## src/rtl/mem_pkg.sv

```systemverilog
// Shared types for the memory copy/fill engine: FSM states, operation codes
// and the default data/address width.
package mem_pkg;

  localparam int unsigned DEFAULT_WIDTH = 32;

  typedef enum logic [1:0] {
    IDLE   = 2'd0,
    READ   = 2'd1,
    WRITE  = 2'd2,
    FINISH = 2'd3
  } state_t;

  typedef enum logic {
    OP_COPY = 1'b0,
    OP_FILL = 1'b1
  } op_t;

endpackage

```

## src/rtl/mem_copy_engine.sv

```systemverilog
// Word-granular memcpy / memset engine driving a single-port RAM with
// combinational read data. COPY alternates READ/WRITE per word; FILL writes every cycle.
module mem_copy_engine
  import mem_pkg::*;
#(
  parameter int unsigned WIDTH    = DEFAULT_WIDTH,
  parameter int unsigned ADDR_MAX = 1024
) (
  input  logic             CLK,
  input  logic             RST_N,
  input  logic             START,
  input  logic             OP,
  input  logic [WIDTH-1:0] SRC,
  input  logic [WIDTH-1:0] DST,
  input  logic [WIDTH-1:0] LEN,
  input  logic [WIDTH-1:0] FILL_VAL,
  output logic             BUSY,
  output logic             DONE,
  output logic             ERROR,
  output logic             MEM_WE,
  output logic [WIDTH-1:0] MEM_ADDRESS,
  output logic [WIDTH-1:0] MEM_WD,
  input  logic [WIDTH-1:0] MEM_RD
);

  localparam logic [WIDTH:0] LIMIT = (WIDTH+1)'(ADDR_MAX);

  state_t           state_q, state_d;
  op_t              op_q, op_d;
  logic [WIDTH-1:0] src_q, src_d;
  logic [WIDTH-1:0] dst_q, dst_d;
  logic [WIDTH-1:0] len_q, len_d;
  logic [WIDTH-1:0] fill_q, fill_d;
  logic [WIDTH-1:0] data_q, data_d;
  logic [WIDTH-1:0] idx_q, idx_d;
  logic             err_q, err_d;

  logic [WIDTH:0]   dst_last;
  logic [WIDTH:0]   src_last;
  logic             range_bad;

  // One extra bit so a wrapping end address is caught as out of range.
  always_comb begin
    dst_last  = {1'b0, DST} + {1'b0, LEN} - (WIDTH+1)'(1);
    src_last  = {1'b0, SRC} + {1'b0, LEN} - (WIDTH+1)'(1);
    range_bad = (LEN != '0) &&
                ((dst_last > LIMIT) || ((op_t'(OP) == OP_COPY) && (src_last > LIMIT)));
  end

  always_ff @(posedge CLK) begin
    if (!RST_N) begin
      state_q <= IDLE;
      op_q    <= OP_COPY;
      src_q   <= '0;
      dst_q   <= '0;
      len_q   <= '0;
      fill_q  <= '0;
      data_q  <= '0;
      idx_q   <= '0;
      err_q   <= 1'b0;
    end else begin
      state_q <= state_d;
      op_q    <= op_d;
      src_q   <= src_d;
      dst_q   <= dst_d;
      len_q   <= len_d;
      fill_q  <= fill_d;
      data_q  <= data_d;
      idx_q   <= idx_d;
      err_q   <= err_d;
    end
  end

  always_comb begin
    state_d     = state_q;
    op_d        = op_q;
    src_d       = src_q;
    dst_d       = dst_q;
    len_d       = len_q;
    fill_d      = fill_q;
    data_d      = data_q;
    idx_d       = idx_q;
    err_d       = 1'b0;
    BUSY        = (state_q != IDLE);
    DONE        = 1'b0;
    MEM_WE      = 1'b0;
    MEM_ADDRESS = '0;
    MEM_WD      = '0;

    case (state_q)
      IDLE: begin
        if (START) begin
          if (range_bad) begin
            err_d = 1'b1;
          end else begin
            op_d   = op_t'(OP);
            src_d  = SRC;
            dst_d  = DST;
            len_d  = LEN;
            fill_d = FILL_VAL;
            idx_d  = '0;
            if (LEN == '0)                  state_d = FINISH;
            else if (op_t'(OP) == OP_COPY)  state_d = READ;
            else                            state_d = WRITE;
          end
        end
      end
      READ: begin
        MEM_ADDRESS = src_q + idx_q;
        data_d      = MEM_RD;
        state_d     = WRITE;
      end
      WRITE: begin
        MEM_WE      = 1'b1;
        MEM_ADDRESS = dst_q + idx_q;
        MEM_WD      = (op_q == OP_COPY) ? data_q : fill_q;
        if (idx_q == len_q - WIDTH'(1)) begin
          state_d = FINISH;
        end else begin
          idx_d   = idx_q + WIDTH'(1);
          state_d = (op_q == OP_COPY) ? READ : WRITE;
        end
      end
      FINISH: begin
        DONE    = 1'b1;
        state_d = IDLE;
      end
      default: state_d = IDLE;
    endcase
  end

  assign ERROR = err_q;

endmodule

```

## config.mk

```make
export PLATFORM = asap7
export DESIGN_NAME = mem_copy_engine
export DESIGN_NICKNAME = d
export VERILOG_FILES = /design/src/rtl/mem_pkg.sv /design/src/rtl/mem_copy_engine.sv
export SDC_FILE = /design/constraint.sdc
export NUM_CORES = 1
export LEC_CHECK = 0
export BUFFER_PORTS_ARGS = -buffer_cell BUFx2_ASAP7_75t_R
export CORE_MARGIN = 1
export CORE_UTILIZATION = 40
export CORNER = WC
export CTS_BUF_LIST = BUFx4_ASAP7_75t_R
export DETAILED_ROUTE_END_ITERATION = 7
export PLACE_DENSITY = 0.6
export SLEW_MARGIN = 10
export SYNTH_ARGS = -nofsm -noshare
export SYNTH_HDL_FRONTEND = slang
export SYNTH_SLANG_ARGS = --single-unit
export TNS_END_PERCENT = 50
```

## constraint.sdc

```tcl
# times in ps, capacitances in fF
create_clock -name CLK -period 3510 [get_ports CLK]
set_clock_uncertainty 10 [all_clocks]
set_input_delay 1053 -clock CLK [delete_from_list [all_inputs] [get_ports CLK]]
set_output_delay 1053 -clock CLK [all_outputs]
set_load 2 [all_outputs]
```

# Word-level counts from Yosys, hierarchy flattened
# Index checks and enable logic that the tools add are counted.
# op_classes
n_addsub	8
n_div	0
n_eq_ne	7
bitwise_logic	2
shifts	0
muxes	17
n_lt_le_gt_ge	2
n_reduce_logical	12
multipliers	0
# op_table
operator	count
$mux W32	5
$pmux W32 S2	2
$add A32 B32 Y33	2
$gt A33 B11 Y1 const B	2
$sub A33 B1 Y33 const B	2
$add A32 B32 Y32	2
$add A32 B1 Y32 const B	1
$eq A32 B32 Y1	1
$logic_not A32 Y1	1
$reduce_bool A32 Y1	1
$sub A32 B1 Y32 const B	1
$mux W2	6
$pmux W2 S4	1
$ne A2 B2 Y1 const B	3
$reduce_and A3 Y1	2
$eq A2 B2 Y1 const B	2
$reduce_and A4 Y1	1
$reduce_bool A2 Y1	2
$mux W1	3
$eq A2 B1 Y1 const B	1
$logic_and A1 B1 Y1	2
$logic_not A2 Y1	1
$not A1 Y1	2
$reduce_and A2 Y1	1
$logic_or A1 B1 Y1	1
# totals
output_inout_bits	68
romBits	0
ram_bits	0
regBits	196
latchBits	0
inputBits	164
wordCells	57
n_memories	0

# Logic depth before layout (Yosys ltp)
# Gate-level depths: netlist of the first run.
# depth
depth_word	9
mapped_depth	19
depth_no_buf	15

# Worst setup path after synthesis of the first run
# No wires, ideal clock.
# synth_path
path_type	in2reg
from	input DST[10]
to	register src_q[18]
setup_slack_ps	1582.7
setup_ps	28.3
path_stages	18
n_path_buf	4
required_time_ps	3471.7
arrival_ps	1889.0
cell_sequence	BUFx2 -> XOR2x2 -> OA211x2 -> OR3x1 -> AND2x2 -> AO221x1 -> AO211x2 -> XNOR2x2 -> AND4x1 -> AND5x1 -> AND5x1 -> AO31x2 -> AND3x1 -> BUFx3 -> BUFx3 -> BUFx3 -> AND2x2 -> OA21x2
# synth_between
elab_chain_len	7
# synth_rtl
item	line	text
from (decl)	mem_copy_engine.sv:14	input logic [WIDTH-1:0] DST,
$add A32 B32 Y33	mem_copy_engine.sv:44	dst_last = {1'b0, DST} + {1'b0, LEN} - (WIDTH+1)'(1);
$sub A33 B1 Y33	mem_copy_engine.sv:44	
$gt A33 B11 Y1	mem_copy_engine.sv:47	((dst_last > LIMIT) || ((op_t'(OP) == OP_COPY) && (src_last > LIMIT)));
$logic_or A1 B1 Y1	mem_copy_engine.sv:47	
$logic_and A1 B1 Y1	mem_copy_engine.sv:46	range_bad = (LEN != '0) &&
$not A1 Y1 (no line)	-	
$reduce_and A3 Y1 (no line)	-	
to (signal assigned)	mem_copy_engine.sv:64	src_q <= src_d;
to (decl)	mem_copy_engine.sv:30	logic [WIDTH-1:0] src_q, src_d;
# No other way between the ends.
# A chain may end at the register's enable or synchronous reset.

# Final worst setup path of the first run
# layout_path
from	input LEN[10]
to	register fill_q[5]
# layout_between
elab_chain_len	8
word_cells_on_any_way	12
classes_between	add/sub (4); order compare (2); bitwise (1); reduce/logical (5)
# layout_rtl
item	line	text
from (decl)	mem_copy_engine.sv:15	input logic [WIDTH-1:0] LEN,
$add A32 B32 Y33	mem_copy_engine.sv:45	src_last = {1'b0, SRC} + {1'b0, LEN} - (WIDTH+1)'(1);
$sub A33 B1 Y33	mem_copy_engine.sv:45	
$gt A33 B11 Y1	mem_copy_engine.sv:47	
$logic_and A1 B1 Y1	mem_copy_engine.sv:47	
$logic_or A1 B1 Y1	mem_copy_engine.sv:47	
$logic_and A1 B1 Y1 *	mem_copy_engine.sv:46	
$not A1 Y1 (no line) *	-	
$reduce_and A3 Y1 (no line) *	-	
to (signal assigned)	mem_copy_engine.sv:67	fill_q <= fill_d;
to (decl)	mem_copy_engine.sv:33	logic [WIDTH-1:0] fill_q, fill_d;
# Every way passes the cells marked *; elsewhere a longest branch is shown, timed or not.

==> flow_summary.toml, run 1 <==
[run_status]
run_status = "completed"

[floorplan]
fp.dieW_um = 29.7
floorplan.rows = 102
top_level_ports = 232
die_area_sq_um = 880
initial_core_util = 0.403
core_region_area_sq_um = 760
die_h_um = 29.7

[clocking]
post-cts-setup-buffers = 0
clk_pin_slew_worst_paths_ps = 50
post_cts.resized_instances = 0
clkSinkCount = 196
cts_stage_hold_buffer_count = 0
cts_htree_levels = 4
tritoncts = "done"
worst_skew_pair.late_latency_ps = 124
clock_tree.root_cell = "BUFx4_ASAP7_75t_R"
buffer_levels_on_the_longest_clock_path = 2
cts_inserted_buffers = 17

[setup_path]
worstSetupPathType = "input pin to flop"
r2r-start = "len_q[0]"
worstRegToRegCells = 15
crit_path_max_fo = 76
cp-start-kind = "input pin"
cp-end-kind = "flop"
critical_path.reg2reg.endpoint = "idx_q[15]"
timing.reg2reg.setup_slack_ps = 2309
required_ps = 3598
crit_arrival_ps = 2470

[yosys]
yosys.area_share.simple = 0.324
synth_async_sr_flop_share = 0
post_synthesis_share_of_cell_area_spent_on_full_adders_half_adders_and_majority_gates = 0.0105
synth-seq-area-share = 0.187
synth.most_common_cell = "NOR2x1_ASAP7_75t_R"
ys_warnings = 1
yosys-top-cells-area = "DFFHQNx1_ASAP7_75t_R 19%, XNOR2x2_ASAP7_75t_R 10%, OA21x2_ASAP7_75t_R 8.1%, NOR2x1_ASAP7_75t_R 7.6%, AND2x2_ASAP7_75t_R 6.8%"
post_synth_inst_count = 2684
ys_seq_elements = 196
synth_area_leader_cell = "DFFHQNx1_ASAP7_75t_R"
synth_largest_type_area_fraction = 0.187
netlist_cell_types = 38
synth_commonest_cells = "266 x NOR2x1_ASAP7_75t_R, 243 x BUFx2_ASAP7_75t_R, 242 x OA21x2_ASAP7_75t_R, 239 x AND2x2_ASAP7_75t_R"
synth-compound-area-share = 0.247
avgSynthCellArea_sq_um = 0.114
synthXorXnorAreaFrac = 0.150
mappedNetlistNets = 2849
leading_register_cell_type_out_of_synthesis = "DFFHQNx1_ASAP7_75t_R"
netlist_area_sq_um = 306
synth_comb_area_leader = "simple AND/OR/NAND/NOR gates"

[global_routing]
grt_remaining_overflow = 0
first_pass_grt_wire_length_um = 10900
globalRouteTotalUtil = 0.0952
grt_pass1_vias = 20800
grt_start_max_net_pins = 77

[final_layout]
fraction_of_layout_cells_with_a_size_suffix_above_1 = 0.474
areaGrowthSynthToFinish_pct = 4.07
nNetsFinal = 2858
antenna_cells_inserted = 0

[power_and_ir_drop]
power.density_nw_per_um2 = 421
irDropWorstVdd_mv = 0.226
p_leak_nw = 4480
combinationalPowerShare = 0.375
power.clock.fraction = 0.236
p_sw_uw = 43.5
intPower_uw = 86.0
switching_share = 0.324
pwr-share-seq = 0.389

[route]
drt_iter0_drc = 465
via_count_of_the_routed_design = 22800
avgRoutedWirePerCell_um = 2.42
remaining_drc_errors = 0
detail_route.vias_per_cell = 7.69
final_antenna_net_count = 0
drt-total-wl_um = 7160
1st_pass_router_iterations = 4

[place]
gpl.final_weighted_congestion = 0.590
place_worst_setup_slack_ps = 1025
place_hpwl_um = 5710
place.port_buffers = 231

[timing]
setup_violations = 0
finalWorstSetupSlack_ps = 1128
max_slew.worst_pin.slew_ps = 261
setup_total_negative_slack_ps = 0
max_freq_mhz = 420
timing.final.hold_violations = 0
worst_slew_margin_rel = 0.186
final_period_demand_of_the_worst_path_ps = 2382
rsz0062_at_grt = "false"
finalCritPeriodShare = 0.679
slew_violations = 0

[hold_path]
hold_class = "flop to flop"
timing.hold.worst.start = "len_q[31]"
number_of_stages_on_the_worst_hold_path = 2
min_to = "len_q[31]"

[run]
drv_cap = 0
[flip-flops by register name (all words and copies together) (netlist names)]
register  count
fill_q       32
dst_q        32
data_q       32
src_q        32
op_q          1
ERROR         1
len_q        32
idx_q        32
state_q       2
[critical path, stage by stage]
cell,delay [ps]
BUFx2_ASAP7_75t_R,49
XOR2x2_ASAP7_75t_R,70
OA211x2_ASAP7_75t_R,60
OR3x1_ASAP7_75t_R,63
AND2x2_ASAP7_75t_R,39
AO221x1_ASAP7_75t_R,64
AO211x2_ASAP7_75t_R,49
XNOR2x2_ASAP7_75t_R,45
AND4x1_ASAP7_75t_R,42
AND5x1_ASAP7_75t_R,62
AND5x1_ASAP7_75t_R,64
AO31x2_ASAP7_75t_R,50
AND3x1_ASAP7_75t_R,131
BUFx5_ASAP7_75t_R,142
BUFx5_ASAP7_75t_R,153
BUFx2_ASAP7_75t_R,163
AND2x2_ASAP7_75t_R,68
OA21x2_ASAP7_75t_R,33
[cells by family (layout without fill, tap and decap cells)]
family,Yosys count,in the layout
and+or+nand+nor,1094,1094
adders and majority gates,24,24
DFF,196,196
buffers and inverters,391,413
AOI/OAI and AO/OA,692,692
xor gates and xnor gates,287,287
[worst max path at each step]
| stage | start | slack [ps] | cells after the start | end |
|---|---|---|---|---|
| 2_1_floorplan | DST[10] | 1583 | 18 | src_q[18] |
| 3_3_place_gp | LEN[9] | 1038 | 18 | fill_q[7] |
| 3_5_place_dp | LEN[9] | 1025 | 18 | fill_q[5] |
| 4_1_cts | LEN[9] | 1159 | 18 | fill_q[5] |
| 5_1_grt | LEN[9] | 1089 | 18 | fill_q[5] |
| 6_report | LEN[10] | 1128 | 18 | fill_q[5] |
[cell usage in the layout, fill, tap and decap left out, drive strengths merged, types with 8 or more instances in the layout]
cell type,count
AND3,144
AOI211,8
XOR2,89
OA211,106
BUF,266
CKINVDC,10
OA21,242
AND2,239
AO31,8
OR2,71
OAI21,22
AO22,10
AOI21,42
AND5,25
DFFHQN,196
AND4,66
MAJ,23
AO21,198
XNOR2,198
OR4,28
INV,137
NAND2,143
OR3,90
NOR2,267
AO221,29
[power by group through the flow]
stage	clock, mW	combinational (mW)	sequential [mW]
4_1_cts	0.0324	0.0503	0.0521
3_5_place_dp	0	0.0503	0.0544
6_report	0.0316	0.0503	0.0521
3_3_place_gp	0	0.0499	0.0544
2_1_floorplan	0	0.0435	0.0544
5_1_grt	0.0339	0.0522	0.0521
[metrics by stage]
stage / hold slack (ps) / instances / utilization / power (mW) / cell area, sq um
global placement: 94.8 / 2930 / 0.412 / 0.104 / 313
CTS: 95.2 / 2962 / 0.419 / 0.135 / 318
finish: 94.5 / 2962 / 0.419 / 0.134 / 318
global route: 97.7 / 2962 / 0.419 / 0.138 / 318
floorplan: 92.1 / 2684 / - / 0.0979 / 306
detailed placement: 94.7 / 2930 / 0.412 / 0.105 / 313
[layout make-up]
cell class | instances | area [sq um]
fillers | 3939 | 442
multi-input cells | 2097 | 224
flip-flops and latches | 196 | 57.2
repair buffers | 249 | 18.5
well taps | 256 | 7.46
inverters | 132 | 5.80
clock inverters | 15 | 3.82
clock buffers | 17 | 1.74
[metal layers]
metal | wire (um) | global-route usage | share of wire
M6 | 0 | 0 | 0
M7 | 0 | 0 | 0
M2 | 2870 | 0.220 | 0.40
M3 | 3530 | 0.196 | 0.49
M5 | 318 | 0.0303 | 0.044
M4 | 444 | 0.0148 | 0.062
No activity file was read; power rests on OpenSTA's default activity.
==> run 2: changes to the inputs <==
==> constraint.sdc (replaced) <==
# times in ps, capacitances in fF
create_clock -name CLK -period 2200 [get_ports CLK]
set_clock_uncertainty 10 [all_clocks]
set_input_delay 660 -clock CLK [delete_from_list [all_inputs] [get_ports CLK]]
set_output_delay 660 -clock CLK [all_outputs]
set_load 2 [all_outputs]
==> flow_summary.toml, run 2 (synthesis gave the netlist of run 1 again) <==
[final_layout]
nNetsFinal = 2862
final.fill_count = 3823
post_layout_nonfiller_instances = 2966
mostFrequentLayoutCell = "NOR2x1_ASAP7_75t_R"
fin_util = 0.420
layout_common_cells = "266 x NOR2x1_ASAP7_75t_R, 247 x BUFx2_ASAP7_75t_R, 242 x OA21x2_ASAP7_75t_R"
antenna_cells_inserted = 0
fraction_of_layout_cells_with_a_size_suffix_above_1 = 0.475
areaGrowthSynthToFinish_pct = 4.24

[setup_path]
cp-end-kind = "output port"
required_ps = 1530
critical_path_cell_with_the_highest_stage_delay = "DFFHQNx2_ASAP7_75t_R"
worst_path_largest_cell_delay_ps = 165
startpoint = "state_q[1]"
r2r-start = "len_q[0]"
cp_cell_sequence = "INVx2 > NAND2x1 > BUFx2 > AO21x1 > XNOR2x2 > NAND2x1 > OR4x1 > OA31x2 > AO211x2 > AO21x1 > OR3x1 > AND3x1 > OR5x1 > AND3x1 > OA21x2 > BUFx2"
crit_path_max_fo = 25
worstSetupPathType = "flop to output port"
cp-start-kind = "flop"
crit_arrival_ps = 1185

[power_and_ir_drop]
power.density_nw_per_um2 = 668
p_leak_nw = 4490
irDropWorstVdd_mv = 0.425

[route]
drt_iter0_drc = 477
remaining_drc_errors = 0
1st_pass_router_iterations = 4
avgRoutedWirePerCell_um = 2.44
final_antenna_net_count = 0
detail_route.vias_per_cell = 7.80
via_count_of_the_routed_design = 23100
drt-total-wl_um = 7240

[floorplan]
floorplan.rows = 102
die_area_sq_um = 880
core_region_area_sq_um = 760
fp.dieW_um = 29.7
top_level_ports = 232
initial_core_util = 0.403
die_h_um = 29.7

[clocking]
post_cts.resized_instances = 0
cts_stage_hold_buffer_count = 0
cts_inserted_buffers = 17
clock_tree.root_cell = "BUFx4_ASAP7_75t_R"
tritoncts = "done"
clkSinkCount = 196
buffer_levels_on_the_longest_clock_path = 2
worst_skew_pair.late_latency_ps = 130
clk_pin_slew_worst_paths_ps = 53
cts_htree_levels = 4
post-cts-setup-buffers = 0

[global_routing]
grt_pass1_vias = 20600
grt_start_max_net_pins = 86
first_pass_grt_wire_length_um = 10900
grt_remaining_overflow = 0
globalRouteTotalUtil = 0.0958

[run_status]
run_status = "completed"

[timing]
rsz0062_at_grt = "false"
final_period_demand_of_the_worst_path_ps = 1855
setup_violations = 0
timing.final.hold_violations = 0
slew_violations = 0
finalCritPeriodShare = 0.843
setup_total_negative_slack_ps = 0
max_slew.worst_pin.slew_ps = 268
max_freq_mhz = 539
worst_slew_margin_rel = 0.162

[run]
drv_cap = 0

[hold_path]
hold_class = "flop to flop"
timing.hold.worst.start = "len_q[31]"

[place]
place.port_buffers = 231
number_of_cells_in_the_design_after_placement = 2934
place_hpwl_um = 5760
gpl.final_weighted_congestion = 0.607
## run 2: cell count changes in the layout (fill, tap and decap cells not counted)
cell | before | now
BUFx2_ASAP7_75t_R | 240 | 247
BUFx5_ASAP7_75t_R | 6 | 3
INVx2_ASAP7_75t_R | 4 | 2
CKINVDCx11_ASAP7_75t_R | 0 | 1
CKINVDCx5p33_ASAP7_75t_R | 2 | 1
CKINVDCx8_ASAP7_75t_R | 3 | 4
INVx4_ASAP7_75t_R | 0 | 1
## run 2: area by class of cell
type                       count  area [sq um]  area share
clock inverter                15          4.17      0.0131
sequential                   196          57.2       0.179
inverter                     132          5.80      0.0182
multi-input combinational   2097           224       0.702
timing repair buffer         253          18.6      0.0584
clock buffer                  17          1.74     0.00544
tap                          256          7.46      0.0234
## run 2: path summary, 6_finish.rpt
kind	to	slack, ps	depth (start not counted)
min	len_q[31]	96	2
max	MEM_ADDRESS[31]	345	16
max reg2reg	idx_q[15]	970	15
min reg2reg	len_q[31]	96	2
## run 2: where the power goes
part	internal (mW)	total, mW	switching [mW]
Clock	0.0165	0.0524	0.0358
Combinational	0.0392	0.0779	0.0348
Sequential	0.0823	0.0828	0.00000678
## run 2: critical path, delay by kind of cell, from the launching register on
kind,cells,cell delay [ps]
flip-flops,1,165
buffers and inverters,3,211
AND/OR/NAND/NOR,7,368
XOR/XNOR,1,56
AO/OA/AOI/OAI,5,233
## run 2: through the flow
step	total power, mW	area, sq um	hold WS [ps]	setup WS, ps
after floorplan	0.153	306	92.1	666
after global placement	0.164	313	94.7	493
after detailed placement	0.164	313	95.9	482
after CTS	0.214	319	95.5	336
after global routing	0.220	319	96.7	287
final	0.213	319	95.7	345
## run 2: per-layer routing
layer | up-vias | wire length (um) | track usage | part of all wire
M7 | - | 0 | 0 | 0
M4 | 209 | 512 | 0.0177 | 0.071
M2 | 12600 | 2870 | 0.221 | 0.40
M6 | 0 | 0 | 0 | 0
M1 | 9174 | - | - | -
M5 | 2 | 368 | 0.0348 | 0.051
M3 | 1145 | 3490 | 0.192 | 0.48
==> run 3: changes to the inputs <==
==> constraint.sdc (replaced) <==
# times in ps, capacitances in fF
create_clock -name CLK -period 1790 [get_ports CLK]
set_clock_uncertainty 10 [all_clocks]
set_input_delay 537 -clock CLK [delete_from_list [all_inputs] [get_ports CLK]]
set_output_delay 537 -clock CLK [all_outputs]
set_load 2 [all_outputs]
==> flow_summary.toml, run 3 (synthesis gave the netlist of run 1 again) <==
[run_status]
run_status = "completed"

[route]
drt_iter0_drc = 485
remaining_drc_errors = 0
detail_route.vias_per_cell = 7.76
drt-total-wl_um = 7170
m2Wirelength_um = 2800
avgRoutedWirePerCell_um = 2.42
detailroute.wirelength.m4_um = 516
via_count_of_the_routed_design = 23000
1st_pass_router_iterations = 4
routed-wl-m3_um = 3540
final_antenna_net_count = 0

[power_and_ir_drop]
power.density_nw_per_um2 = 825
p_leak_nw = 4500
combinationalPowerShare = 0.361
irDropWorstVdd_mv = 0.435
power.clock.fraction = 0.253
switching_share = 0.337
intPower_uw = 170
p_sw_uw = 88.9
pwr-share-seq = 0.386

[floorplan]
top_level_ports = 232
die_area_sq_um = 880
initial_core_util = 0.403
core_region_area_sq_um = 760
fp.dieW_um = 29.7
die_h_um = 29.7
floorplan.rows = 102

[timing]
setup_total_negative_slack_ps = 0
worst_slew_margin_rel = 0.156
rsz0062_at_grt = "false"
slew_violations = 0
timing.final.hold_violations = 0
finalCritPeriodShare = 0.897
max_freq_mhz = 623
finalWorstSetupSlack_ps = 185
setup_violations = 0
final_period_demand_of_the_worst_path_ps = 1605
max_slew.worst_pin.slew_ps = 270

[clocking]
buffer_levels_on_the_longest_clock_path = 2
post-cts-setup-buffers = 0
post_cts.resized_instances = 0
cts_stage_hold_buffer_count = 0
clk_pin_slew_worst_paths_ps = 53
clkSinkCount = 196
cts_htree_levels = 4
tritoncts = "done"
worst_skew_pair.late_latency_ps = 137
cts_inserted_buffers = 17
clock_tree.root_cell = "BUFx4_ASAP7_75t_R"

[final_layout]
final.fill_count = 3825
fraction_of_layout_cells_with_a_size_suffix_above_1 = 0.475
multi_input_comb_area_sq_um = 224
seqCellArea_sq_um = 57.2
nNetsFinal = 2863
antenna_cells_inserted = 0
layout_common_cells = "266 x NOR2x1_ASAP7_75t_R, 245 x BUFx2_ASAP7_75t_R, 242 x OA21x2_ASAP7_75t_R"
mostFrequentLayoutCell = "NOR2x1_ASAP7_75t_R"
areaGrowthSynthToFinish_pct = 4.45

[setup_path]
cp-end-kind = "output port"
crit_path_max_fo = 24
cp_cell_sequence = "INVx2 > NAND2x1 > BUFx2 > AO21x1 > XNOR2x2 > NAND2x1 > OR4x1 > OA31x2 > AO211x2 > AO21x1 > OR3x1 > AND3x1 > OR5x1 > AND3x1 > OA21x2 > BUFx2"
cp-start-kind = "flop"
worstSetupPathType = "flop to output port"
required_ps = 1243
crit_arrival_ps = 1058
worst_path_largest_cell_delay_ps = 121
critical_path_cell_with_the_highest_stage_delay = "DFFHQNx2_ASAP7_75t_R"

[global_routing]
globalRouteTotalUtil = 0.0956
first_pass_grt_wire_length_um = 10900
grt_remaining_overflow = 0
grt_pass1_vias = 21000
grt_start_max_net_pins = 71

[place]
place_worst_setup_slack_ps = 245
gpl.final_weighted_congestion = 0.590
place_hpwl_um = 5720
place.port_buffers = 231

[hold_path]
hold_class = "flop to flop"

[run]
drv_cap = 0
==> run 3: layer usage <==
layer / vias to the layer above / part of all wire / track usage
M6: 0 / 0 / 0
M2: 12500 / 0.39 / 0.217
M4: 209 / 0.072 / 0.0194
M3: 1105 / 0.49 / 0.196
M7: - / 0 / 0
M5: 2 / 0.044 / 0.0323
M1: 9176 / - / -
==> run 3: power groups by stage <==
stage	sequential [mW]	clock [mW]	combinational [mW]
CTS	0.102	0.0681	0.0953
global placement	0.106	0	0.0945
finish	0.102	0.0668	0.0952
global route	0.102	0.0715	0.0991
floorplan	0.106	0	0.0814
detailed placement	0.106	0	0.0951
==> run 3: through the flow <==
step                       util  total power [mW]  hold WS [ps]  instances  area [sq um]
after floorplan               -             0.188          92.1       2684           306
after global placement    0.412             0.201          94.8       2935           313
after global routing      0.421             0.272          99.6       2967           320
after detailed placement  0.412             0.201          95.8       2935           313
after CTS                 0.421             0.265          95.9       2967           320
final                     0.421             0.264          95.2       2967           320
==> run 3: worst max-delay path, delay by kind of cell, from the launching register on <==
| family | cells | cell delay [ps] |
|---|---|---|
| xor+xnor | 1 | 55 |
| compound gates | 5 | 230 |
| buf+inv | 3 | 190 |
| simple gates | 7 | 320 |
| flops | 1 | 121 |
==> run 3: final timing paths <==
kind | slack [ps] | from | cells past startpoint | endpoint
max | 185 | state_q[1] | 16 | MEM_ADDRESS[31]
max reg2reg | 674 | len_q[0] | 15 | idx_q[15]
min reg2reg | 95 | len_q[31] | 2 | len_q[31]
min | 95 | len_q[31] | 2 | len_q[31]
==> run 3: layout make-up <==
class                   count  share of cell area
multi-input cells        2097               0.701
flip-flops and latches    196               0.179
repair buffers            254              0.0590
well taps                 256              0.0234
inverters                 132              0.0182
clock inverters            15              0.0143
clock buffers              17             0.00543
